### src/rtl/sram_access_ctrl.sv
// sram_access_ctrl
//   Sequencer in front of the 3x8 row decoder of the 8x8 SRAM macro. Accepts
//   one read/write at a time, latches it, then walks a fixed non-overlapping
//   sequence: precharge -> wordline (+ write drive) -> sense (reads) -> done.
//   Every output comes straight from a flop; next-state values are computed
//   from the next FSM state so outputs line up with the state they describe.
//
// Ports
//   clk, rst        clock, synchronous active-high reset
//   req/we/addr/wdata  request, sampled when ready=1
//   sa_out          sense-amp outputs from the array
//   ready           idle, request accepted on req&ready edge
//   dec_a, dec_en   decoder row address / wordline fire
//   pre_en          bitline precharge enable
//   wr_en, wdrv     write-driver enable and data
//   sae             sense-amp enable
//   rvalid, rdata   read-complete pulse and captured read data
//   wdone           write-complete pulse
module sram_access_ctrl #(
    parameter int PRE_CYC = 2,
    parameter int WL_CYC  = 2
) (
    input  logic       clk,
    input  logic       rst,
    input  logic       req,
    input  logic       we,
    input  logic [2:0] addr,
    input  logic [7:0] wdata,
    input  logic [7:0] sa_out,
    output logic       ready,
    output logic [2:0] dec_a,
    output logic       dec_en,
    output logic       pre_en,
    output logic       wr_en,
    output logic [7:0] wdrv,
    output logic       sae,
    output logic       rvalid,
    output logic       wdone,
    output logic [7:0] rdata
);

    typedef enum logic [2:0] {S_IDLE, S_PRE, S_ACT, S_SENSE, S_DONE} state_t;

    // Counter is loaded with length-1 and the phase exits when it reads 0,
    // so a length of 1 gives exactly one cycle.
    localparam logic [3:0] PRE_LD = 4'(PRE_CYC - 1);
    localparam logic [3:0] WL_LD  = 4'(WL_CYC - 1);

    state_t     state_q, state_d;
    logic [3:0] cnt_q, cnt_d;
    logic       we_q;
    logic [2:0] addr_q;
    logic [7:0] wdata_q;

    logic       ready_q, ready_d;
    logic [2:0] dec_a_q, dec_a_d;
    logic       dec_en_q, dec_en_d;
    logic       pre_en_q, pre_en_d;
    logic       wr_en_q, wr_en_d;
    logic [7:0] wdrv_q, wdrv_d;
    logic       sae_q, sae_d;
    logic       rvalid_q, rvalid_d;
    logic       wdone_q, wdone_d;
    logic [7:0] rdata_q;

    logic accept;
    assign accept = req && (state_q == S_IDLE);

    // State / output register
    always_ff @(posedge clk) begin
        if (rst) begin
            state_q  <= S_IDLE;
            cnt_q    <= '0;
            we_q     <= 1'b0;
            addr_q   <= '0;
            wdata_q  <= '0;
            ready_q  <= 1'b1;
            dec_a_q  <= '0;
            dec_en_q <= 1'b0;
            pre_en_q <= 1'b0;
            wr_en_q  <= 1'b0;
            wdrv_q   <= '0;
            sae_q    <= 1'b0;
            rvalid_q <= 1'b0;
            wdone_q  <= 1'b0;
            rdata_q  <= '0;
        end else begin
            state_q  <= state_d;
            cnt_q    <= cnt_d;
            if (accept) begin
                we_q    <= we;
                addr_q  <= addr;
                wdata_q <= wdata;
            end
            ready_q  <= ready_d;
            dec_a_q  <= dec_a_d;
            dec_en_q <= dec_en_d;
            pre_en_q <= pre_en_d;
            wr_en_q  <= wr_en_d;
            wdrv_q   <= wdrv_d;
            sae_q    <= sae_d;
            rvalid_q <= rvalid_d;
            wdone_q  <= wdone_d;
            // Capture on the edge leaving SENSE so rdata is valid with rvalid.
            if (state_q == S_SENSE) rdata_q <= sa_out;
        end
    end

    // Next-state logic
    always_comb begin
        state_d = state_q;
        cnt_d   = cnt_q;
        case (state_q)
            S_IDLE: begin
                if (req) begin
                    state_d = S_PRE;
                    cnt_d   = PRE_LD;
                end
            end
            S_PRE: begin
                if (cnt_q == 4'd0) begin
                    state_d = S_ACT;
                    cnt_d   = WL_LD;
                end else begin
                    cnt_d = cnt_q - 4'd1;
                end
            end
            S_ACT: begin
                if (cnt_q == 4'd0) state_d = we_q ? S_DONE : S_SENSE;
                else               cnt_d   = cnt_q - 4'd1;
            end
            S_SENSE: state_d = S_DONE;
            S_DONE:  state_d = S_IDLE;
            default: state_d = S_IDLE;
        endcase
    end

    // Output next-values, decoded from the upcoming state. we_q/addr_q are
    // already settled whenever ACT or DONE is next (PRE always precedes).
    always_comb begin
        ready_d  = (state_d == S_IDLE);
        pre_en_d = (state_d == S_PRE);
        dec_en_d = (state_d == S_ACT) || (state_d == S_SENSE);
        wr_en_d  = (state_d == S_ACT) && we_q;
        wdrv_d   = wr_en_d ? wdata_q : 8'h00;
        sae_d    = (state_d == S_SENSE);
        rvalid_d = (state_d == S_DONE) && !we_q;
        wdone_d  = (state_d == S_DONE) && we_q;
        dec_a_d  = (state_d == S_ACT) ? addr_q : dec_a_q;
    end

    assign ready  = ready_q;
    assign dec_a  = dec_a_q;
    assign dec_en = dec_en_q;
    assign pre_en = pre_en_q;
    assign wr_en  = wr_en_q;
    assign wdrv   = wdrv_q;
    assign sae    = sae_q;
    assign rvalid = rvalid_q;
    assign wdone  = wdone_q;
    assign rdata  = rdata_q;

endmodule

### config.mk
export PLATFORM = asap7
export DESIGN_NAME = sram_access_ctrl
export DESIGN_NICKNAME = d
export VERILOG_FILES = /design/src/rtl/sram_access_ctrl.sv
export SDC_FILE = /design/constraint.sdc
export NUM_CORES = 1
export LEC_CHECK = 0
export BUFFER_PORTS_ARGS = -buffer_cell BUFx2_ASAP7_75t_R
export CAP_MARGIN = 0
export CORE_UTILIZATION = 54
export CORNER = WC
export DETAILED_ROUTE_END_ITERATION = 10
export PLACE_DENSITY_LB_ADDON = 0.2
export SYNTH_ARGS = -nofsm -noshare
export SYNTH_HDL_FRONTEND = slang
export SYNTH_SLANG_ARGS = --single-unit
export TNS_END_PERCENT = 50
### constraint.sdc
# times in ps, capacitances in fF
create_clock -name clk -period 450 [get_ports clk]
set_input_delay 90 -clock clk [delete_from_list [all_inputs] [get_ports clk]]
set_output_delay 90 -clock clk [all_outputs]
set_load 0.5 [all_outputs]
==> results.md, run 1 <==
* Die ar. at 81.23 um^2
* Hold slack at 54.26 ps
* LEAKAGE at 370.3 nW
* Cell area after synthesis at 26.57 um^2
* Setup Crit Path Kind: reg -> reg
* Ys flop type: DFFHQNx1
* Fillers at 243
* TritonCTS Buffers at 5
* Initial core utilization at 0.5650
* All-Layer GR Usage at 0.06677
* Final Skew at 7.011 ps
* DR iter-0 viols at 35
* First-pass DRT Iterations at 2
* #FFs+latches synth at 44
* Post-synthesis compound-gate area fraction at 0.1559
* Post-route ant nets at 0
* Xor-xnor portion of the synthesized cell area at 0.01207
* CP Launch Type: flop
* H-tree Lvls at 2
* Vias per inst at 5.957
* Slew headroom at 0.3479
* DIE HEIGHT at 9.013 um
* Nets at 257
* Synth Net Count at 224
* Final worst path period share at 0.9640
* Hold depth at 2
* Adder-cell area share of the yosys netlist at 0
* Main combinational cell family by area after synthesis: simple AND/OR/NAND/NOR gates
* Area growth syn-to-layout at 13.83%
* Critical Path RT at 504 ps
* GP Congestion at 0.5139
* Max cap viols at 0
* Non-Filler Instances at 282
* CTS Root Cell: BUFx2
* Die X at 9.013 um
* Final Hold Viols at 0
* Critical Path End Type: flop
* Tightest Pin Transition at 208.7 ps
* Number of global-route vias before repair at 1642
* Mapped Cells at 201
* Post-DR wirelength/cell at 1.457 um
* First-pass GRT wire length at 678 um
* Top post-synthesis cells by count: 44 x DFFHQNx1, 32 x INVx1, 26 x BUFx2, 21 x NAND2x1, 21 x OA211x2
* Multi-input combinational cell area at 9.987 um^2
* WL final at 411 um
* Setup TNS at 0 ps
* Outcome: complete, no violations
* Area of the core at 47.02 um^2
* IO Count at 49
* Top-count cell post-synth: DFFHQNx1
* IO Port Bufs at 48
* Hold Crit Class: in -> reg
* Power density cells at 7439 nW/um^2
* Vias at 1680
* Ys Warns at 1
* Post-CTS Setup Bufs at 0
* Cells after DPL at 277
* Syn Area/Cell at 0.1322 um^2
* Final setup fails at 0
* Unrepaired setup endpoints after global routing: no
* Global route overflow at 0
* Post-route DRC at 0
* Cts repair resizes at 0
* DP Wirelength at 319.4 um
* Fmax at 2305 MHz
* Peak supply drop at 1785 uV
* Crit-path max FO at 9
* Clock Path Buffers at 2
* Row Count at 25
* Simple-gate portion of the synthesized area at 0.2080
* Post-synthesis sequential area ratio at 0.4830
* Worst EP arrival at 488 ps
* CTS sink count at 44
* Fraction of layout cells with a size suffix above 1 at 0.4526
* Clk Latency, worst-skew pair at 76 ps
* Largest net degree at the start of global routing at 26
* Hold Buf Count CTS at 0
* Max-slew violation count at 0
* Minimum clock period at 433.8 ps
* Antenna fix cells at 0
* Register area at 12.83 um^2
* Top cells by area, synth: DFFHQNx1 48%, OA211x2 9.2%, BUFx2 7.1%, NAND2x1 6.9%, INVx1 5.3%
* CTS tree: done
* Async set or reset register ratio after synthesis at 0
* Yosys top cell by area: DFFHQNx1
* Library cells used by synthesis at 25
* Worst-path clk slew at 52 ps
* Reg2reg path depth at 6
* Area share of the largest cell type after synthesis at 0.4830
## registers in the layout (all words and copies together), names as in the netlist
register	cells
addr_q	3
cnt_q	4
dec_a	3
dec_en	1
pre_en	1
rdata	8
ready	1
rvalid	1
sae	1
state_q	2
wdata_q	8
wdone	1
wdrv	8
we_q	1
wr_en	1
## cell families after synthesis
group / after synthesis
and+or+nand+nor: 55
AOI/OAI and AO/OA: 37
buffers and inverters: 63
DFF: 44
xor gates and xnor gates: 2
## power by group
| group | switching, mW | leakage (nW) | internal [mW] |
|---|---|---|---|
| logic | 0.0317 | 249 | 0.0374 |
| clock network | 0.0242 | 4.71 | 0.00899 |
| registers | 0.0106 | 117 | 0.112 |
## critical path, cell delays in order, from the launching register on
cell and delay, ps:
DFFHQNx1 98, AND4x1 66, AND4x2 71, AOI21x1 34
OR4x1 65, BUFx5 57, NOR2x2 18
## cell usage in the layout, fill, tap and decap left out, types with 2 or more instances in the layout
cell       n
AO21x1     4
NOR2x2     8
OR4x1      5
OA21x2     6
AOI21x1    5
INVx1     32
AND4x1     3
XNOR2x2    2
DFFHQNx1  44
AND3x1     6
OA211x2   21
AND2x2     4
NAND2x1   21
OR3x1      2
BUFx2     58
NOR2x1     2
## layout make-up
class,instances,share of cell area
sequential,44,0.4243
timing repair buffer,55,0.1345
multi-input combinational,94,0.3303
tap,50,0.04822
inverter,34,0.05063
clock buffer,5,0.01205
## per-layer routing
| metal | vias to the layer above | GRT usage | routed length (um) |
|---|---|---|---|
| M2 | 850 | 0.1360 | 145 |
| M6 | 0 | 0 | 0 |
| M7 | - | 0 | 0 |
| M4 | 22 | 0.04427 | 64 |
| M5 | 0 | 0.02890 | 17 |
| M3 | 116 | 0.1212 | 184 |
| M1 | 692 | - | - |
## metrics by stage
stage | instance area, um^2 | power (mW) | setup WS [ps] | utilization
global route | 30.24 | 0.2326 | 2.004 | 0.6431
floorplan | 26.56 | 0.1867 | 37.87 | -
CTS | 30.24 | 0.2256 | 14.76 | 0.6431
global placement | 29.87 | 0.1947 | 33.01 | 0.6353
detailed placement | 29.87 | 0.1957 | 23.01 | 0.6353
finish | 30.24 | 0.2249 | 16.19 | 0.6431
## final timing paths
| path | start | end | slack, ps |
|---|---|---|---|
| hold reg to reg | dec_a[1]$_SDFFE_PP0P_ | dec_a[1]$_SDFFE_PP0P_ | 78 |
| hold / removal | sa_out[3] | rdata[3]$_SDFFE_PP0P_ | 54 |
| setup / recovery | cnt_q[3]$_SDFFE_PP0P_ | wdrv[2]$_SDFF_PP0_ | 16 |
| setup reg to reg | cnt_q[3]$_SDFFE_PP0P_ | wdrv[2]$_SDFF_PP0_ | 16 |
Note: power is estimated with default switching activity, not from simulation.
==> run 2: changes to the inputs <==
==> constraint.sdc (replaced) <==
# times in ps, capacitances in fF
create_clock -name clk -period 430 [get_ports clk]
set_input_delay 86 -clock clk [delete_from_list [all_inputs] [get_ports clk]]
set_output_delay 86 -clock clk [all_outputs]
set_load 0.5 [all_outputs]
==> results.md, run 2 (synthesis gave the netlist of run 1 again) <==
* Post-CTS Setup Bufs at 0 (unchanged)
* Hold Crit Class: in -> reg
* Vias per inst at 5.654 (-5.1%)
* Hold depth at 2 (unchanged)
* Grt M2 use at 0.1327 (-0.003318)
* Placed Area at 29.98 um^2 (+0.34%)
* WL final at 415 um (+0.97%)
* R2R setup slack at 19 ps (+3 ps)
* First-pass GRT wire length at 678 um (unchanged)
* Final Hold Viols at 0 (unchanged)
* Global route overflow at 0 (unchanged)
* Peak supply drop at 1593 uV (-11%)
* Vias at 1617 (-3.8%)
* Most frequent cells in the layout: 61 x BUFx2, 44 x DFFHQNx1, 32 x INVx1, 21 x NAND2x1, 21 x OA211x2
* Die X at 9.013 um (unchanged)
* Fillers at 250 (+2.9%)
* CP Launch Type: flop
* Switching Share at 0.2937 (-0.002001)
* Worst EP arrival at 469 ps (-20 ps)
* Setup TNS at 0 ps (unchanged)
* Switching power at 0.07199 mW (+8.2%)
* Clock Path Buffers at 2 (unchanged)
* CTS sink count at 44 (unchanged)
* Reg-to-Reg End: wdrv[1]$_SDFF_PP0_
* GP Congestion at 0.5064 (-1.5%)
* Int Pwr at 0.1727 mW (+9.3%)
* Hold Buf Count CTS at 0 (unchanged)
* Grt M4 use at 0.05104 (+0.006771)
* CTS Root Cell: BUFx2
* Crit-path max FO at 9 (unchanged)
* Final Skew at 7.932 ps (+0.9209 ps)
* Non-Filler Instances at 286 (+1.4%)
* Endpoint, Worst Hold: rdata[0]$_SDFFE_PP0P_
* Hold_sp: sa_out[0]
* GR peak layer: M2
* Worst-path clk slew at 56 ps (+4 ps)
* Critical Path RT at 488 ps (-16 ps)
* Minimum clock period at 410.6 ps (-23.22 ps)
* Post-DR wirelength/cell at 1.451 um (-0.44%)
* Combinational share of power at 0.300 (-0.009)
* Antenna fix cells at 0 (unchanged)
* Area growth syn-to-layout at 15.20%
* IO Count at 49 (unchanged)
* Register area at 12.83 um^2 (unchanged)
* Initial core utilization at 0.5650 (unchanged)
* Layout Utilization at 0.6509 (+0.007752)
* Clock network power share at 0.178 (+0.031)
* CTS tree: done
* Largest net degree at the start of global routing at 26 (unchanged)
* Seq pwr share at 0.523 (-0.021)
* IO Port Bufs at 48 (unchanged)
* Final worst path period share at 0.9549 (-0.009156)
* Multi-input combinational cell area at 9.987 um^2 (unchanged)
* Final Cell Area at 30.60 um^2 (+1.2%)
* Power density cells at 8008 nW/um^2 (+7.7%)
* Die ar. at 81.23 um^2 (unchanged)
* Nets at 258 (+0.39%)
* Reg2reg path depth at 6 (unchanged)
* Slew headroom at 0.3587 (+0.01079)
* Fraction of layout cells with a size suffix above 1 at 0.4619 (+0.009278)
* Cells after DPL at 278 (+0.36%)
* DP Wirelength at 317.6 um (-0.56%)
* TritonCTS Buffers at 5 (unchanged)
* Max-slew violation count at 0 (unchanged)
* Most common cell after layout, fill and taps aside: BUFx2
* Cts repair resizes at 0 (unchanged)
* Outcome: complete, no violations
* GR Util M3 at 0.1204 (-0.0008026)
* DIE HEIGHT at 9.013 um (unchanged)
* Post-route ant nets at 0 (unchanged)
* LEAKAGE at 376.7 nW (+1.7%)
* Fmax at 2435 MHz (+5.7%)
* First-pass DRT Iterations at 2 (unchanged)
* Setup Crit Path Kind: reg -> reg
* DR iter-0 viols at 24 (-31%)
* All-Layer GR Usage at 0.06732 (+0.0005511)
* Area of the core at 47.02 um^2 (unchanged)
* Setup WS pre-CTS at 28.84 ps (+5.833 ps)
* H-tree Lvls at 2 (unchanged)
* RR Startpoint: cnt_q[3]$_SDFFE_PP0P_
* Critical Path End Type: flop
* Post-route DRC at 0 (unchanged)
* Max cap viols at 0 (unchanged)
* Number of global-route vias before repair at 1623 (-1.2%)
* Clk Latency, worst-skew pair at 79 ps (+3 ps)
* Final setup fails at 0 (unchanged)
* Row Count at 25 (unchanged)
* Final worst slack at 19.41 ps (+3.217 ps)
* Unrepaired setup endpoints after global routing: no
* Tightest Pin Transition at 205.2 ps (-3.452 ps)
==> run 2: through the flow <==
| step | power [mW] | hold slack, ps |
|---|---|---|
| floorplan | 0.1954 | 75.54 |
| finish | 0.2451 | 46.51 |
| detailed placement | 0.2055 | 78.30 |
| CTS | 0.2458 | 43.89 |
| global route | 0.2535 | 36.36 |
| global placement | 0.2043 | 77.58 |
==> run 2: layout make-up <==
type	instances	share of cell area
flip-flops and latches	44	0.4192
repair buffers	56	0.1363
well taps	50	0.04764
clock buffers	8	0.02049
inverters	34	0.05002
multi-input cells	94	0.3263
==> run 2: worst max path at each step <==
stage,from,depth (start not counted),slack [ps],to
after floorplan,cnt_q[0]$_SDFFE_PP0P_,6,18,wdrv[0]$_SDFF_PP0_
after global routing,cnt_q[3]$_SDFFE_PP0P_,6,8,wdrv[6]$_SDFF_PP0_
after global placement,cnt_q[3]$_SDFFE_PP0P_,6,36,wdrv[4]$_SDFF_PP0_
after CTS,cnt_q[3]$_SDFFE_PP0P_,6,19,wdrv[1]$_SDFF_PP0_
after detailed placement,cnt_q[3]$_SDFFE_PP0P_,6,29,wdrv[1]$_SDFF_PP0_
final,cnt_q[3]$_SDFFE_PP0P_,6,19,wdrv[1]$_SDFF_PP0_
==> run 2: power groups by stage <==
stage	clock network [mW]	registers [mW]	logic, mW
3_3_place_gp	0	0.132	0.0721
2_1_floorplan	0	0.132	0.0636
6_report	0.0435	0.128	0.0735
3_5_place_dp	0	0.132	0.0732
5_1_grt	0.0473	0.129	0.0772
4_1_cts	0.0441	0.128	0.0736
==> run 2: critical path: stages, from the launching register on <==
cell and delay, ps:
DFFHQNx1 101, AND4x1 65, AND4x2 70, AOI21x1 23, OR4x1 66, BUFx6f 45
NOR2x2 17
==> run 2: metal layers <==
layer / wire (um) / share of wire / vias up
M6: 0 / 0 / 0
M7: 0 / 0 / -
M5: 18 / 0.043 / 0
M3: 187 / 0.45 / 90
M2: 153 / 0.37 / 809
M4: 56 / 0.13 / 21
M1: - / - / 697
==> run 3: changes to the inputs <==
--- a/config.mk
+++ b/config.mk
@@ -6,8 +6,8 @@
 export NUM_CORES = 1
 export LEC_CHECK = 0
 export BUFFER_PORTS_ARGS = -buffer_cell BUFx2_ASAP7_75t_R
-export CAP_MARGIN = 0
-export CORE_UTILIZATION = 54
+export CAP_MARGIN = 20
+export CORE_UTILIZATION = 38
 export CORNER = WC
 export DETAILED_ROUTE_END_ITERATION = 10
 export PLACE_DENSITY_LB_ADDON = 0.2
==> results.md, run 3 (synthesis gave the netlist of run 1 again) <==
* IO Port Bufs at 48 (unchanged)
* LEAKAGE at 389.8 nW (+3.5%)
* Clk Latency, worst-skew pair at 84 ps (+4 ps)
* CTS sink count at 44 (unchanged)
* M4 wire length at 51 um (-8.9%)
* Area of the core at 67.36 um^2 (+43%)
* Non-Filler Instances at 300 (+4.9%)
* First-pass DRT Iterations at 2 (unchanged)
* TritonCTS Buffers at 5 (unchanged)
* Final Hold Viols at 0 (unchanged)
* Final setup fails at 0 (unchanged)
* Final Skew at 9.884 ps (+1.952 ps)
* H-tree Lvls at 2 (unchanged)
* Peak supply drop at 2486 uV (+56%)
* Power density cells at 8481 nW/um^2 (+5.9%)
* Slew headroom at 0.3730 (+0.01431)
* Crit-path max FO at 9 (unchanged)
* CTS tree: done
* Nets at 262 (+1.6%)
* Vias per inst at 5.627 (-0.48%)
* Max cap viols at 0 (unchanged)
* WL final at 429 um (+3.4%)
* Post-DR wirelength/cell at 1.430 um (-1.5%)
* Outcome: complete, no violations
* Number of global-route vias before repair at 1594 (-1.8%)
* All-Layer GR Usage at 0.05107 (-0.01625)
* IO Count at 49 (unchanged)
* Critical Path End Type: flop
* First-pass GRT wire length at 715 um (+5.5%)
* Clock Path Buffers at 2 (unchanged)
* DR iter-0 viols at 7 (-71%)
* Post-CTS Setup Bufs at 0 (unchanged)
* Tightest Pin Transition at 200.6 ps (-4.579 ps)
* Fraction of layout cells with a size suffix above 1 at 0.4708 (+0.008969)
* GP Congestion at 0.5493 (+8.5%)
* Setup WS pre-CTS at 31.41 ps (+2.570 ps)
* Antenna fix cells at 0 (unchanged)
* M3 wire len at 181 um (-3.2%)
* Unrepaired setup endpoints after global routing: no
* Critical Path RT at 492 ps (+4 ps)
* Row Count at 30 (+20%)
* Largest net degree at the start of global routing at 26 (unchanged)
* Most common cell after layout, fill and taps aside: BUFx2
* Die X at 10.36 um (+15%)
* Max-slew violation count at 0 (unchanged)
* Post-route DRC at 0 (unchanged)
* WL M2 at 177 um (+16%)
* Hold Buf Count CTS at 0 (unchanged)
* Cts repair resizes at 0 (unchanged)
* Minimum clock period at 411.4 ps (+0.8213 ps)
* Die ar. at 107.4 um^2 (+32%)
* Cells after DPL at 292 (+5.0%)
* Setup Crit Path Kind: reg -> reg
* Hold Crit Class: in -> reg
* DP Wirelength at 318.3 um (+0.22%)
* Most frequent cells in the layout: 63 x BUFx2, 44 x DFFHQNx1, 32 x INVx1, 21 x NAND2x1, 21 x OA211x2
* Worst EP arrival at 473 ps (+5 ps)
* Global route overflow at 0 (unchanged)
* Worst-path clk slew at 70 ps (+14 ps)
* Setup TNS at 0 ps (unchanged)
* Final worst slack at 18.58 ps (-0.8213 ps)
* DIE HEIGHT at 10.36 um (+15%)
* Final worst path period share at 0.9568 (+0.001910)
* Vias at 1688 (+4.4%)
* Area growth syn-to-layout at 18.66%
* Fmax at 2431 MHz (-0.20%)
* Final Cell Area at 31.52 um^2 (+3.0%)
* CP Launch Type: flop
* Post-route ant nets at 0 (unchanged)
* CTS Root Cell: BUFx2
* Fillers at 363 (+45%)
* Placed Area at 30.53 um^2 (+1.8%)
* Initial core utilization at 0.3944 (-0.1706)
[run 3: area by class of cell]
cell class              instances  area, um^2  area share
clock buffers                   6      0.8019     0.02544
clock inverters                 2      0.1895    0.006013
inverters                      34       1.531     0.04857
multi-input cells              94       9.987      0.3168
flip-flops and latches         44       12.83      0.4070
well taps                      60       1.750     0.05550
repair buffers                 60       4.432      0.1406
[run 3: worst paths after layout]
path	start	endpoint	slack, ps	depth (start not counted)
worst max register to register	cnt_q[3]$_SDFFE_PP0P_	wdrv[0]$_SDFF_PP0_	19	6
worst max-delay path	cnt_q[3]$_SDFFE_PP0P_	wdrv[0]$_SDFF_PP0_	19	6
worst min-delay path	wdata[3]	wdata_q[3]$_SDFFE_PP0P_	38	2
worst min register to register	dec_a[2]$_SDFFE_PP0P_	dec_a[2]$_SDFFE_PP0P_	76	1
[run 3: per-layer routing]
metal | vias up | part of all wire | track usage
M1 | 705 | - | -
M2 | 852 | 0.41 | 0.1179
M3 | 105 | 0.42 | 0.08678
M4 | 26 | 0.12 | 0.02975
M5 | 0 | 0.042 | 0.01818
M6 | 0 | 0 | 0
M7 | - | 0 | 0
[run 3: metrics by stage]
stage,utilization,hold WS [ps],power [mW]
2_1_floorplan,-,75.54,0.1954
3_3_place_gp,0.4532,77.85,0.2085
3_5_place_dp,0.4532,77.87,0.2084
4_1_cts,0.4680,36.32,0.2688
5_1_grt,0.4680,30.08,0.2770
6_report,0.4680,38.09,0.2673
[run 3: power by group]
group / leakage, nW / switching [mW] / internal (mW)
Clock: 17.8 / 0.0331 / 0.0300
Combinational: 255 / 0.0348 / 0.0416
Sequential: 117 / 0.0105 / 0.117
Total: 390 / 0.0784 / 0.189
[run 3: critical path, cell delays in order (launching register included)]
cell and delay (ps):
DFFHQNx1 104, AND4x1 56, AND4x2 69, AOI21x1 23, OR4x1 61, BUFx5 57, NOR2x2 18
